==> src/rtl/bound_lookup_arbiter_if.sv <==
// Bundle between the probe requesters, the bound ROM read port and the lookup arbiter.
// The arbiter takes the slave side; requesters plus ROM sit on the master side.
interface bound_lookup_arbiter_if #(
   parameter int NUM_REQ = 4
);
   logic [NUM_REQ-1:0]    req;
   logic [NUM_REQ*10-1:0] req_x;
   logic [NUM_REQ*10-1:0] req_y;
   logic [NUM_REQ-1:0]    grant;
   logic [18:0]           ram_address;
   logic                  ram_q;
   logic [NUM_REQ-1:0]    rsp_valid;
   logic [NUM_REQ-1:0]    result;
   logic                  busy;

   modport slave (
      input  req, req_x, req_y, ram_q,
      output grant, ram_address, rsp_valid, result, busy
   );

   modport master (
      output req, req_x, req_y, ram_q,
      input  grant, ram_address, rsp_valid, result, busy
   );
endinterface

==> src/rtl/bound_lookup_arbiter.sv <==
// Round-robin sharing of one bound-ROM read port between NUM_REQ probe requesters.
// Each grant carries a tag down a fixed-latency pipeline that steers ram_q back to its owner.
module bound_lookup_arbiter #(
   parameter int NUM_REQ     = 4,
   parameter int LINE_W      = 640,
   parameter int NUM_ROWS    = 480,
   parameter int X_OFF       = 16,
   parameter int Y_OFF       = 6,
   parameter int RAM_LATENCY = 2
) (
   input logic                   Clk,
   input logic                   Reset,
   bound_lookup_arbiter_if.slave bus
);
   localparam int IDX_W = $clog2(NUM_REQ);

   typedef logic [IDX_W-1:0] idx_t;
   typedef struct packed {
      logic valid;
      idx_t idx;
      logic oob;
   } tag_t;

   logic [NUM_REQ-1:0] grant_q, grant_d;
   logic [NUM_REQ-1:0] rsp_valid_q, rsp_valid_d;
   logic [NUM_REQ-1:0] result_q, result_d;
   logic [NUM_REQ-1:0] inflight_q, inflight_d;
   logic [18:0]        ram_address_q, ram_address_d;
   idx_t               ptr_q, ptr_d;
   tag_t               tag_q [0:RAM_LATENCY];
   tag_t               tag_d;
   tag_t               tail;

   logic [NUM_REQ-1:0] eligible;
   logic               found;
   idx_t               win_idx, cand;
   logic [9:0]         sel_x, sel_y;
   logic [10:0]        xx, yy;
   logic [18:0]        addr_in_range;
   logic               oob;

   assign eligible = bus.req & ~inflight_q;

   // NOTE: every variable gets a default before any conditional write, so no latch is inferred.
   always_comb begin
      found   = 1'b0;
      win_idx = '0;
      cand    = '0;
      sel_x   = '0;
      sel_y   = '0;
      for (int k = 0; k < NUM_REQ; k++) begin
         cand = idx_t'((int'(ptr_q) + k) % NUM_REQ);
         if (!found && eligible[cand]) begin
            found   = 1'b1;
            win_idx = cand;
         end
      end
      for (int k = 0; k < NUM_REQ; k++) begin
         if (idx_t'(k) == win_idx) begin
            sel_x = bus.req_x[k*10 +: 10];
            sel_y = bus.req_y[k*10 +: 10];
         end
      end
   end

   // Only in-range addresses reach the ROM, and those always fit in 19 bits.
   assign xx            = 11'(sel_x) + 11'(X_OFF);
   assign yy            = 11'(sel_y) + 11'(Y_OFF);
   assign oob           = (yy >= 11'(NUM_ROWS)) || (xx >= 11'(LINE_W));
   assign addr_in_range = 19'(yy) * 19'(LINE_W) + 19'(xx);
   assign tail          = tag_q[RAM_LATENCY];

   always_comb begin
      grant_d       = '0;
      ram_address_d = ram_address_q;
      ptr_d         = ptr_q;
      tag_d         = '0;
      if (found) begin
         grant_d[win_idx] = 1'b1;
         ptr_d            = (win_idx == idx_t'(NUM_REQ - 1)) ? '0 : win_idx + idx_t'(1);
         tag_d            = '{valid: 1'b1, idx: win_idx, oob: oob};
         if (!oob) ram_address_d = addr_in_range;
      end

      rsp_valid_d = '0;
      result_d    = result_q;
      if (tail.valid) begin
         rsp_valid_d[tail.idx] = 1'b1;
         result_d[tail.idx]    = tail.oob | bus.ram_q;
      end
      inflight_d = (inflight_q & ~rsp_valid_d) | grant_d;
   end

   // NOTE: state registers use non-blocking assignment so every flop samples pre-edge values.
   always_ff @(posedge Clk or posedge Reset) begin
      if (Reset) begin
         grant_q       <= '0;
         rsp_valid_q   <= '0;
         result_q      <= '0;
         inflight_q    <= '0;
         ram_address_q <= '0;
         ptr_q         <= '0;
         // NOTE: the tag pipeline is reset (unlike a data array) since a stale valid bit would fire a response.
         for (int s = 0; s <= RAM_LATENCY; s++) tag_q[s] <= '0;
      end else begin
         grant_q       <= grant_d;
         rsp_valid_q   <= rsp_valid_d;
         result_q      <= result_d;
         inflight_q    <= inflight_d;
         ram_address_q <= ram_address_d;
         ptr_q         <= ptr_d;
         tag_q[0]      <= tag_d;
         for (int s = 1; s <= RAM_LATENCY; s++) tag_q[s] <= tag_q[s-1];
      end
   end

   assign bus.grant       = grant_q;
   assign bus.rsp_valid   = rsp_valid_q;
   assign bus.result      = result_q;
   assign bus.ram_address = ram_address_q;
   assign bus.busy        = |inflight_q;
endmodule
==> src/flat_wrapper.sv <==
// flat-port wrapper written by rule: the top's interface ports become plain ports
module bound_lookup_arbiter_flat 
#(
   parameter int NUM_REQ     = 4,
   parameter int LINE_W      = 640,
   parameter int NUM_ROWS    = 480,
   parameter int X_OFF       = 16,
   parameter int Y_OFF       = 6,
   parameter int RAM_LATENCY = 2
)
  (Clk, Reset, bus_req, bus_req_x, bus_req_y, bus_ram_q, bus_grant, bus_ram_address, bus_rsp_valid, bus_result, bus_busy);
  bound_lookup_arbiter_if #(.NUM_REQ(NUM_REQ)) bus_i ();
  input logic Clk;
  input logic Reset;
  input wire logic [$bits(bus_i.req)-1:0] bus_req;
  input wire logic [$bits(bus_i.req_x)-1:0] bus_req_x;
  input wire logic [$bits(bus_i.req_y)-1:0] bus_req_y;
  input wire logic [$bits(bus_i.ram_q)-1:0] bus_ram_q;
  output wire logic [$bits(bus_i.grant)-1:0] bus_grant;
  output wire logic [$bits(bus_i.ram_address)-1:0] bus_ram_address;
  output wire logic [$bits(bus_i.rsp_valid)-1:0] bus_rsp_valid;
  output wire logic [$bits(bus_i.result)-1:0] bus_result;
  output wire logic [$bits(bus_i.busy)-1:0] bus_busy;
  assign bus_i.req = bus_req;
  assign bus_i.req_x = bus_req_x;
  assign bus_i.req_y = bus_req_y;
  assign bus_i.ram_q = bus_ram_q;
  assign bus_grant = bus_i.grant;
  assign bus_ram_address = bus_i.ram_address;
  assign bus_rsp_valid = bus_i.rsp_valid;
  assign bus_result = bus_i.result;
  assign bus_busy = bus_i.busy;
  bound_lookup_arbiter #(.NUM_REQ(NUM_REQ), .LINE_W(LINE_W), .NUM_ROWS(NUM_ROWS), .X_OFF(X_OFF), .Y_OFF(Y_OFF), .RAM_LATENCY(RAM_LATENCY)) u_core (.Clk(Clk), .Reset(Reset), .bus(bus_i));
endmodule
==> config.mk <==
export PLATFORM = asap7
export DESIGN_NAME = bound_lookup_arbiter_flat
export DESIGN_NICKNAME = d
export VERILOG_FILES = /design/src/rtl/bound_lookup_arbiter_if.sv /design/src/rtl/bound_lookup_arbiter.sv /design/src/flat_wrapper.sv
export SDC_FILE = /design/constraint.sdc
export NUM_CORES = 1
export LEC_CHECK = 0
export ABC_AREA = 0
export BUFFER_PORTS_ARGS = -buffer_cell BUFx4_ASAP7_75t_R
export CELL_PAD_IN_SITES_DETAIL_PLACEMENT = 0
export CELL_PAD_IN_SITES_GLOBAL_PLACEMENT = 1
export CORE_ASPECT_RATIO = 1.1
export CORE_MARGIN = 1.2
export CORE_UTILIZATION = 39
export CORNER = BC
export CTS_CLUSTER_DIAMETER = 30
export DETAILED_ROUTE_END_ITERATION = 10
export PLACE_DENSITY = 0.83
export SETUP_SLACK_MARGIN = 15.0
export SLEW_MARGIN = 20
export SYNTH_ARGS = -nofsm -noshare
export SYNTH_HDL_FRONTEND = slang
export SYNTH_SLANG_ARGS = --single-unit
==> constraint.sdc <==
# times in ps, capacitances in fF
create_clock -name Clk -period 510 [get_ports Clk]
set_input_delay 51 -clock Clk [delete_from_list [all_inputs] [get_ports Clk]]
set_output_delay 51 -clock Clk [all_outputs]
set_load 2 [all_outputs]
==> metrics.csv, run 1 <==
metric,value,unit
Register-to-Register Path Depth,22,
die width,14.7,um
flop2flop setup slack,11,ps
DP HPWL,1.21,mm
clock sinks,49,
final net count,783,
Syn Area/Cell,0.130,sq um
via count,5145,
routability cong.,0.548,
num rows,49,
WHS Endpoint,u_core.tag_q[3],
largest net degree at the start of global routing,50,
count of cell types in the netlist,45,
clk root buf,BUFx4,
Synth Instances,500,
Worst Hold Path Cells,1,
clock insertion delay at the later pin of the skew report,44,ps
critical path endpoint category,register,
DRC errors left,0,
WL final,1.47,mm
Tmin final,499,ps
Die ar.,235,sq um
CTS Buf Count,5,
DIE HEIGHT,16.0,um
vias in the first global route,4892,
top_reg_cell synth,DFFASRHQNx1,
most frequent cells in the layout,"123 x BUFx4, 60 x INVx1, 56 x AND2x2",
hold slack,29.4,ps
"Clk pin slew, worst setup/hold paths",21,ps
total congestion overflow,0,
Synthesis Warnings,1,
layout cell share with drive strength beyond 1,0.499,
"commonest non-fill, non-tap cell in the layout",BUFx4,
length of routed M3 wiring,683,um
fmax,2000,MHz
Via density,6.50,
RR Endpoint,u_core.bus.ram_address[18],
CTS Hold Bufs,0,
deepest clock path buffer count,2,
DRT Pass-1 Iters,3,
Crit Reg-Reg Startpoint,u_core.inflight_q[0],
sequential share of the synthesized area,0.285,
Hold Startpoint,u_core.tag_q[7],
Critical Path RT,540,ps
Slew Limit Fails,0,
Final Cycle Share,0.979,
CORE AREA,162,sq um
Worst slew margin,0.642,
post-synthesis adder-cell area fraction,0.0255,
Yosys top cell area share,0.285,
Synth Register Bits,49,
crit path DAT,529,ps
Crit Path Category,reg2reg,
synth top area cells,"DFFASRHQNx1 29%, AND2x2 7.5%, AO211x2 7.5%",
mapped cell area,65.2,sq um
routed wl M4,161,um
first-pass GRT wire length,2.33,mm
"Hold Violations, Final",0,
Worst Hold Class,reg2reg,
largest family of logic cells by synthesized area,simple AND/OR/NAND/NOR gates,
Fillers,893,
htree depth,2,
fraction of the mapped netlist area in compound gates,0.253,
Fin Clk Skew,3.64,ps
Simple-Gate Fraction of Synth Area,0.275,
max-cap violations,0,
Boundary Pins,119,
CP Max Fanout,8,
"Area growth, synth to finish",31.2,%
cell taking the most area after synthesis,DFFASRHQNx1,
XOR/XNOR share of the synthesized area,0.0841,
CP Launch Type,register,
count of buffers from port buffering,118,
n_diodes,0,
CTS tree,done,
Starting Density,0.402,
antenna-violating nets left,0,
gr usage total,0.0762,
WL/cell,1.85,um
DRT iter0 DRCs,138,
RSZ-0062 raised after global routing,yes,
M2 Wirelength,557,um
final setup vio count,0,
Async SR Flop Fraction,1.00,
status,completed,
Slew @ Worst Pin,114,ps
## cells by family after synthesis
group | count (synthesis)
simple gates | 193
compound gates | 123
buf+inv | 89
flops | 49
xor+xnor | 34
fa+ha+maj | 11
other cells | 1
## layout make-up
| type | count | area (sq um) | share of cell area |
|---|---|---|---|
| Clock inverter | 2 | 0.175 | 0.00205 |
| Timing Repair Buffer | 166 | 16.6 | 0.194 |
| Clock buffer | 6 | 0.583 | 0.00682 |
| Inverter | 61 | 2.71 | 0.0317 |
| Tap cell | 98 | 2.86 | 0.0334 |
| Sequential cell | 49 | 18.6 | 0.217 |
| Tie cell | 49 | 2.14 | 0.0251 |
| Multi-Input combinational cell | 361 | 41.8 | 0.489 |
## critical path, stage by stage, from the launching register on
cell and delay [ps]:
DFFASRHQNx1 51, BUFx3 20, NAND2x1 9, OR4x2 34, BUFx6f 18, AND4x1 14
AO211x2 22, NAND2x2 14, XNOR2x2 24, AO21x1 15, XNOR2x2 27, FAx1 23
INVx1 15, FAx1 38, BUFx3 19, NOR2x2 7, OAI21x1 13, OA33x2 26
AO21x2 20, NOR3x1 11, AND3x4 23, AND3x1 19, OA31x2 20
## sequential cells by signal, summed over array words and instances, names as in the netlist
name,cells
u_core.bus.ram_address,19
u_core.tag_q,12
u_core.bus.grant,4
u_core.bus.result,4
u_core.bus.rsp_valid,4
u_core.inflight_q,4
u_core.ptr_q,2
## cells in the mapped netlist (8+ instances only)
cell type / n
XNOR2x2: 26
DFFASRHQNx1: 49
AND4x1: 30
OAI21x1: 8
OA21x2: 26
AND2x2: 56
AO211x2: 21
INVx1: 60
NOR2x1: 9
NAND2x1: 33
OR3x1: 23
AND3x1: 25
AO21x1: 32
BUFx2: 20
MAJx2: 8
OA211x2: 8
## timing repair
| item | in CTS | in global routing |
|---|---|---|
| setup buffers | 18 | 2 |
| endpoints found under the setup margin | 4 | 5 |
| cloned | 2 | 0 |
| gates resized for setup | 3 | 3 |
| pin swaps | 11 | 6 |
## how the worst max path moves through the flow
stage,start,to,slack (ps),cells after the start
2_1_floorplan,u_core.inflight_q[0],u_core.bus.ram_address[18],-19,20
3_3_place_gp,bus_req[3],u_core.bus.ram_address[18],-1,21
3_5_place_dp,bus_req[3],u_core.bus.ram_address[18],-9,21
4_1_cts,u_core.inflight_q[0],u_core.bus.ram_address[18],10,22
5_1_grt,u_core.inflight_q[0],u_core.bus.ram_address[18],0.05,22
6_report,u_core.inflight_q[0],u_core.bus.ram_address[18],11,22
## through the flow
| step | setup WS, ps | std cells | utilization | cell area (sq um) | setup TNS [ps] |
|---|---|---|---|---|---|
| finish | 10.7 | 792 | 0.527 | 85.5 | 0 |
| global route | 0.0548 | 792 | 0.527 | 85.5 | 0 |
| CTS | 9.89 | 790 | 0.525 | 85.1 | 0 |
| detailed placement | -8.64 | 762 | 0.509 | 82.5 | -8.64 |
| global placement | -1.25 | 762 | 0.509 | 82.5 | -1.25 |
| floorplan | -19.1 | 548 | - | 67.3 | -28.9 |
## layer usage
layer  track usage  part of all wire  vias up
M1               -                 -     2063
M2           0.168              0.38     2760
M3           0.151              0.47      272
M4          0.0324              0.11       50
M5          0.0205             0.044        0
M6               0                 0        0
M7               0                 0        -
Power of run 1 is left out: the tool's default activity adds up to more than one toggle a clock period on the data nets, which glitch-free logic cannot reach.
==> run 2: changes to the inputs <==
--- a/config.mk
+++ b/config.mk
@@ -9,7 +9,7 @@
 export BUFFER_PORTS_ARGS = -buffer_cell BUFx4_ASAP7_75t_R
 export CELL_PAD_IN_SITES_DETAIL_PLACEMENT = 0
 export CELL_PAD_IN_SITES_GLOBAL_PLACEMENT = 1
-export CORE_ASPECT_RATIO = 1.1
+export CORE_ASPECT_RATIO = 1.2
 export CORE_MARGIN = 1.2
 export CORE_UTILIZATION = 39
 export CORNER = BC
==> run 2 against run 1 <==
Final area shrank 0.31%. Count of clock-buffer cells in the layout unchanged. Die area hardly changed. Global-route usage decreased by 0.33 points. Critical path type unchanged. Largest cell class unchanged.
==> metrics.csv, run 2 (synthesis gave the netlist of run 1 again) <==
metric,value,unit,change
slowest cell on the critical path,DFFASRHQNx1,,
Boundary Pins,119,,unchanged
layout cell share with drive strength beyond 1,0.494,,-0.00434
clock insertion delay at the later pin of the skew report,43,ps,about the same
Tmin final,493,ps,-6.68 ps
WL final,1.43,mm,-2.9%
clock sinks,49,,unchanged
count of buffers from port buffering,118,,unchanged
DIE HEIGHT,16.6,um,+3.8%
RSZ-0062 raised after global routing,yes,,
Starting Density,0.404,,+0.00203
deepest clock path buffer count,2,,unchanged
Fin Clk Skew,2.97,ps,-0.669 ps
vias in the first global route,4823,,-1.4%
CP Max Fanout,6,,-2
hold slack,29.7,ps,+0.303 ps
area of the multi-input gates,41.7,sq um,-0.28%
fmax,2030,MHz,+1.4%
Largest register FFs,19,,unchanged
Slew Limit Fails,0,,unchanged
max-cap violations,0,,unchanged
"Clk pin slew, worst setup/hold paths",20,ps,about the same
status,completed,,
placed cell areas,82.8,sq um,+0.28%
Die ar.,235,sq um,about the same
critical-path cell list,"AO32x1, AOI22x1, BUFx6f, AND4x1, AO211x2, NAND2x2, XNOR2x2, AO21x1, XNOR2x2, FAx1, INVx1, FAx1, BUFx3, NOR2x2, OAI21x1, OA33x2, AO21x2, NOR3x1, AND3x4, AND3x1, OA31x2",,
CP Launch Type,register,,
via count,5082,,-1.2%
die width,14.2,um,-3.6%
total congestion overflow,0,,unchanged
WL/cell,1.80,um,-3.1%
crit path DAT,523,ps,-7 ps
Crit Path Category,reg2reg,,
CORE AREA,161,sq um,-0.50%
final net count,781,,-0.26%
critical path endpoint category,register,,
length of routed M3 wiring,679,um,-0.59%
DP HPWL,1.19,mm,-1.6%
Final Cycle Share,0.966,,-0.0131
final setup TNS,0,ps,unchanged
Critical Path RT,540,ps,about the same
first-pass GRT wire length,2.29,mm,-1.9%
antenna-violating nets left,0,,unchanged
htree depth,2,,unchanged
n_diodes,0,,unchanged
most frequent cells in the layout,"123 x BUFx4, 60 x INVx1, 56 x AND2x2",,
"Hold Violations, Final",0,,unchanged
routability cong.,0.553,,+0.86%
routed wl M4,137,um,-15%
"Largest stage delay, worst path",56,ps,+5 ps
Worst slew margin,0.637,,-0.00544
"commonest non-fill, non-tap cell in the layout",BUFx4,,
flip-flop and latch area,18.6,sq um,unchanged
DRC errors left,0,,unchanged
CTS tree,done,,
Worst Hold Class,reg2reg,,
M2 Wirelength,561,um,+0.72%
clk root buf,BUFx4,,
design area,85.2,sq um,-0.31%
DRT iter0 DRCs,103,,-25%
Via density,6.40,,-1.5%
largest net degree at the start of global routing,50,,unchanged
Slew @ Worst Pin,116,ps,+1.74 ps
"Area growth, synth to finish",30.8,%,
final setup vio count,0,,unchanged
DRT Pass-1 Iters,3,,unchanged
num rows,51,,+4.1%
CTS Buf Count,5,,unchanged
gr usage total,0.0729,,-0.00334
Fillers,867,,-2.9%
-- run 2: changes by cell type in the layout (fill, tap and decap cells not counted) --
| cell | before | now |
|---|---|---|
| NAND2x1 | 30 | 32 |
| BUFx6f | 7 | 5 |
| BUFx2 | 3 | 5 |
| NAND2x2 | 3 | 1 |
| BUFx4f | 0 | 2 |
| BUFx3 | 39 | 35 |
-- run 2: layout make-up --
cell class / instances / share of cell area
Clock buffer: 6 / 0.00684
Clock inverter: 2 / 0.00205
Inverter: 61 / 0.0318
Multi-Input combinational cell: 361 / 0.489
Sequential cell: 49 / 0.218
Tap cell: 102 / 0.0349
Tie cell: 49 / 0.0251
Timing Repair Buffer: 164 / 0.192
-- run 2: critical path: cells and delay by family, from the launching register on --
| family | cells | cell delay [ps] |
|---|---|---|
| flip-flops | 1 | 56 |
| AO/OA/AOI/OAI | 8 | 161 |
| XOR/XNOR | 2 | 51 |
| AND/OR/NAND/NOR | 6 | 95 |
| adder cells (fa/ha/maj) | 2 | 59 |
| buffers and inverters | 3 | 53 |
-- run 2: routing by layer --
| metal | up-vias | GRT usage |
|---|---|---|
| M2 | 2708 | 0.163 |
| M3 | 258 | 0.143 |
| M1 | 2061 | - |
| M6 | 0 | 0 |
| M7 | - | 0 |
| M4 | 53 | 0.0310 |
| M5 | 2 | 0.0194 |
-- run 2: final timing paths --
check,start,to,slack (ps),cells after the start
setup reg to reg,u_core.inflight_q[0],u_core.bus.ram_address[18],17,21
hold reg to reg,u_core.tag_q[7],u_core.tag_q[3],30,1
hold / removal,u_core.tag_q[7],u_core.tag_q[3],30,1
min in group asynchronous,Reset,u_core.bus.ram_address[5],41,3
setup / recovery,u_core.inflight_q[0],u_core.bus.ram_address[18],17,21
max in group asynchronous,Reset,u_core.bus.grant[1],438,3
-- run 2: what timing repair did --
| action | CTS | global route |
|---|---|---|
| hold endpoints to repair | 0 | 0 |
| endpoints found under the setup margin | 1 | 4 |
| gates resized for setup | 1 | 4 |
| cloned | 2 | 2 |
| pin swaps | 4 | 17 |
| setup buffers | 7 | 7 |
| hold buffers | 0 | 0 |
-- run 2: stage by stage --
stage / cells / util / setup slack, ps
finish: 794 / 0.528 / 17.4
global route: 794 / 0.528 / 3.95
CTS: 785 / 0.523 / 15.0
detailed placement: 768 / 0.513 / 2.78
global placement: 768 / 0.513 / 7.94
floorplan: 548 / - / -19.1
Power of run 2 is left out for the same reason.
==> run 3: changes to the inputs <==
--- a/config.mk
+++ b/config.mk
@@ -10,11 +10,12 @@
 export CELL_PAD_IN_SITES_DETAIL_PLACEMENT = 0
 export CELL_PAD_IN_SITES_GLOBAL_PLACEMENT = 1
 export CORE_ASPECT_RATIO = 1.2
-export CORE_MARGIN = 1.2
+export CORE_MARGIN = 2
 export CORE_UTILIZATION = 39
 export CORNER = BC
 export CTS_CLUSTER_DIAMETER = 30
 export DETAILED_ROUTE_END_ITERATION = 10
+export GPL_ROUTABILITY_DRIVEN = 1
 export PLACE_DENSITY = 0.83
 export SETUP_SLACK_MARGIN = 15.0
 export SLEW_MARGIN = 20
==> run 3 against run 2 <==
Non-clock buffer count is 4 higher. Global-route usage shrank 1.1 points. Critical endpoint unchanged. Via count is 0.63% lower. Cell count up 0.50%. Largest cell class unchanged.
==> metrics.csv, run 3 (synthesis gave the netlist of run 1 again) <==
metric,value,unit,change
M2 Wirelength,552,um,-1.6%
count of buffers from port buffering,118,,unchanged
DRT iter0 DRCs,129,,+25%
CP Launch Type,register,,
Highest Signal Layer,M5,,
hold slack,29.2,ps,-0.531 ps
Slew Limit Fails,0,,unchanged
final net count,785,,+0.51%
final setup TNS,0,ps,unchanged
most frequent cells in the layout,"123 x BUFx4, 60 x INVx1, 55 x AND2x2",,
Crit Path Category,reg2reg,,
post-placement cell count,775,,+0.91%
clk root buf,BUFx4,,
CTS tree,done,,
"Hold Violations, Final",0,,unchanged
die width,15.8,um,+11%
htree depth,2,,unchanged
crit path DAT,522,ps,about the same
Via density,6.33,,-1.1%
deepest clock path buffer count,2,,unchanged
gr usage total,0.0623,,-0.0105
"non-filler cells, final",798,,+0.50%
layout cell share with drive strength beyond 1,0.499,,+0.00434
largest net degree at the start of global routing,50,,unchanged
max-cap violations,0,,unchanged
antenna-violating nets left,0,,unchanged
n_diodes,0,,unchanged
Starting Density,0.404,,unchanged
Worst slew margin,0.667,,+0.0300
WL/cell,1.88,um,+4.6%
Worst Hold Class,reg2reg,,
total congestion overflow,0,,unchanged
status,completed,,
CORE AREA,161,sq um,unchanged
DIE HEIGHT,18.2,um,+9.7%
Largest register FFs,19,,unchanged
"Area growth, synth to finish",31.4,%,
num rows,51,,unchanged
Boundary Pins,119,,unchanged
RSZ-0062 raised after global routing,yes,,
final setup vio count,0,,unchanged
DRC errors left,0,,unchanged
DRT Pass-1 Iters,4,,+1
clock insertion delay at the later pin of the skew report,44,ps,about the same
via count,5050,,-0.63%
first-pass GRT wire length,2.35,mm,+2.8%
CP Max Fanout,7,,+1
vias in the first global route,4843,,+0.41%
Fin Clk Skew,3.97,ps,+0.995 ps
length of routed M3 wiring,661,um,-2.7%
fin util,0.531,,+0.00235
WL final,1.50,mm,+5.1%
Critical Path RT,540,ps,about the same
CTS Hold Bufs,0,,unchanged
critical path endpoint category,register,,
Die ar.,287,sq um,+22%
routability cong.,0.553,,about the same
clock sinks,49,,unchanged
CTS Buf Count,5,,unchanged
fmax,2030,MHz,+0.16%
Tmin final,492,ps,-0.766 ps
Slew @ Worst Pin,107,ps,-9.61 ps
routed wl M4,205,um,+50%
DP HPWL,1.29,mm,+8.0%
"Clk pin slew, worst setup/hold paths",21,ps,about the same
Final Cycle Share,0.964,,-0.00150
"commonest non-fill, non-tap cell in the layout",BUFx4,,
## run 3: final timing paths
path	from	to	cells after the start	slack, ps
worst min register to register	u_core.tag_q[7]	u_core.tag_q[3]	1	29
worst max-delay path	u_core.inflight_q[0]	u_core.bus.ram_address[18]	20	18
max in group asynchronous	Reset	u_core.bus.grant[3]	3	442
worst min-delay path	u_core.tag_q[7]	u_core.tag_q[3]	1	29
min in group asynchronous	Reset	u_core.bus.result[2]	3	43
worst max register to register	u_core.inflight_q[0]	u_core.bus.ram_address[18]	20	18
## run 3: routing by layer
layer,global-route usage,up-vias
M7,0,-
M6,0,0
M5,0.0223,0
M4,0.0396,58
M3,0.115,281
M2,0.130,2643
M1,-,2068
## run 3: layout make-up
type	instances	area, sq um
Clock buffer	6	0.583
Tie cell	49	2.14
Inverter	61	2.71
Clock inverter	2	0.175
Tap cell	102	2.97
Sequential cell	49	18.6
Timing Repair Buffer	168	16.7
Multi-Input combinational cell	361	41.8
Fill cell	862	75.7
## run 3: what timing repair did
item	CTS	global route
gates resized for setup	1	5
endpoints found under the setup margin	1	4
setup buffers	3	11
pin swaps	0	10
endpoints found under the hold margin	0	0
cloned	0	1
## run 3: worst max-delay path: stages, from the launching register on
cell and delay [ps]:
DFFASRHQNx1 59, AO32x1 31, AOI22x1 15, BUFx2 25, BUFx3 20, AND4x1 28, AO211x2 23, NAND2x1 14
OR4x1 25, OA211x2 30, INVx1 12, FAx1 32, BUFx3 18, NOR2x1 9, OAI21x1 13, OA33x2 26
AO21x2 21, NOR3x1 11, AND3x4 23, AND3x1 19, OA31x2 20
## run 3: stage by stage
step | worst slack [ps] | instance area (sq um)
finish | 18.2 | 85.6
floorplan | -19.1 | 67.3
detailed placement | 6.69 | 83.4
CTS | 15.3 | 84.4
global route | 6.17 | 85.6
global placement | 11.2 | 83.4
Power of run 3 is left out for the same reason.
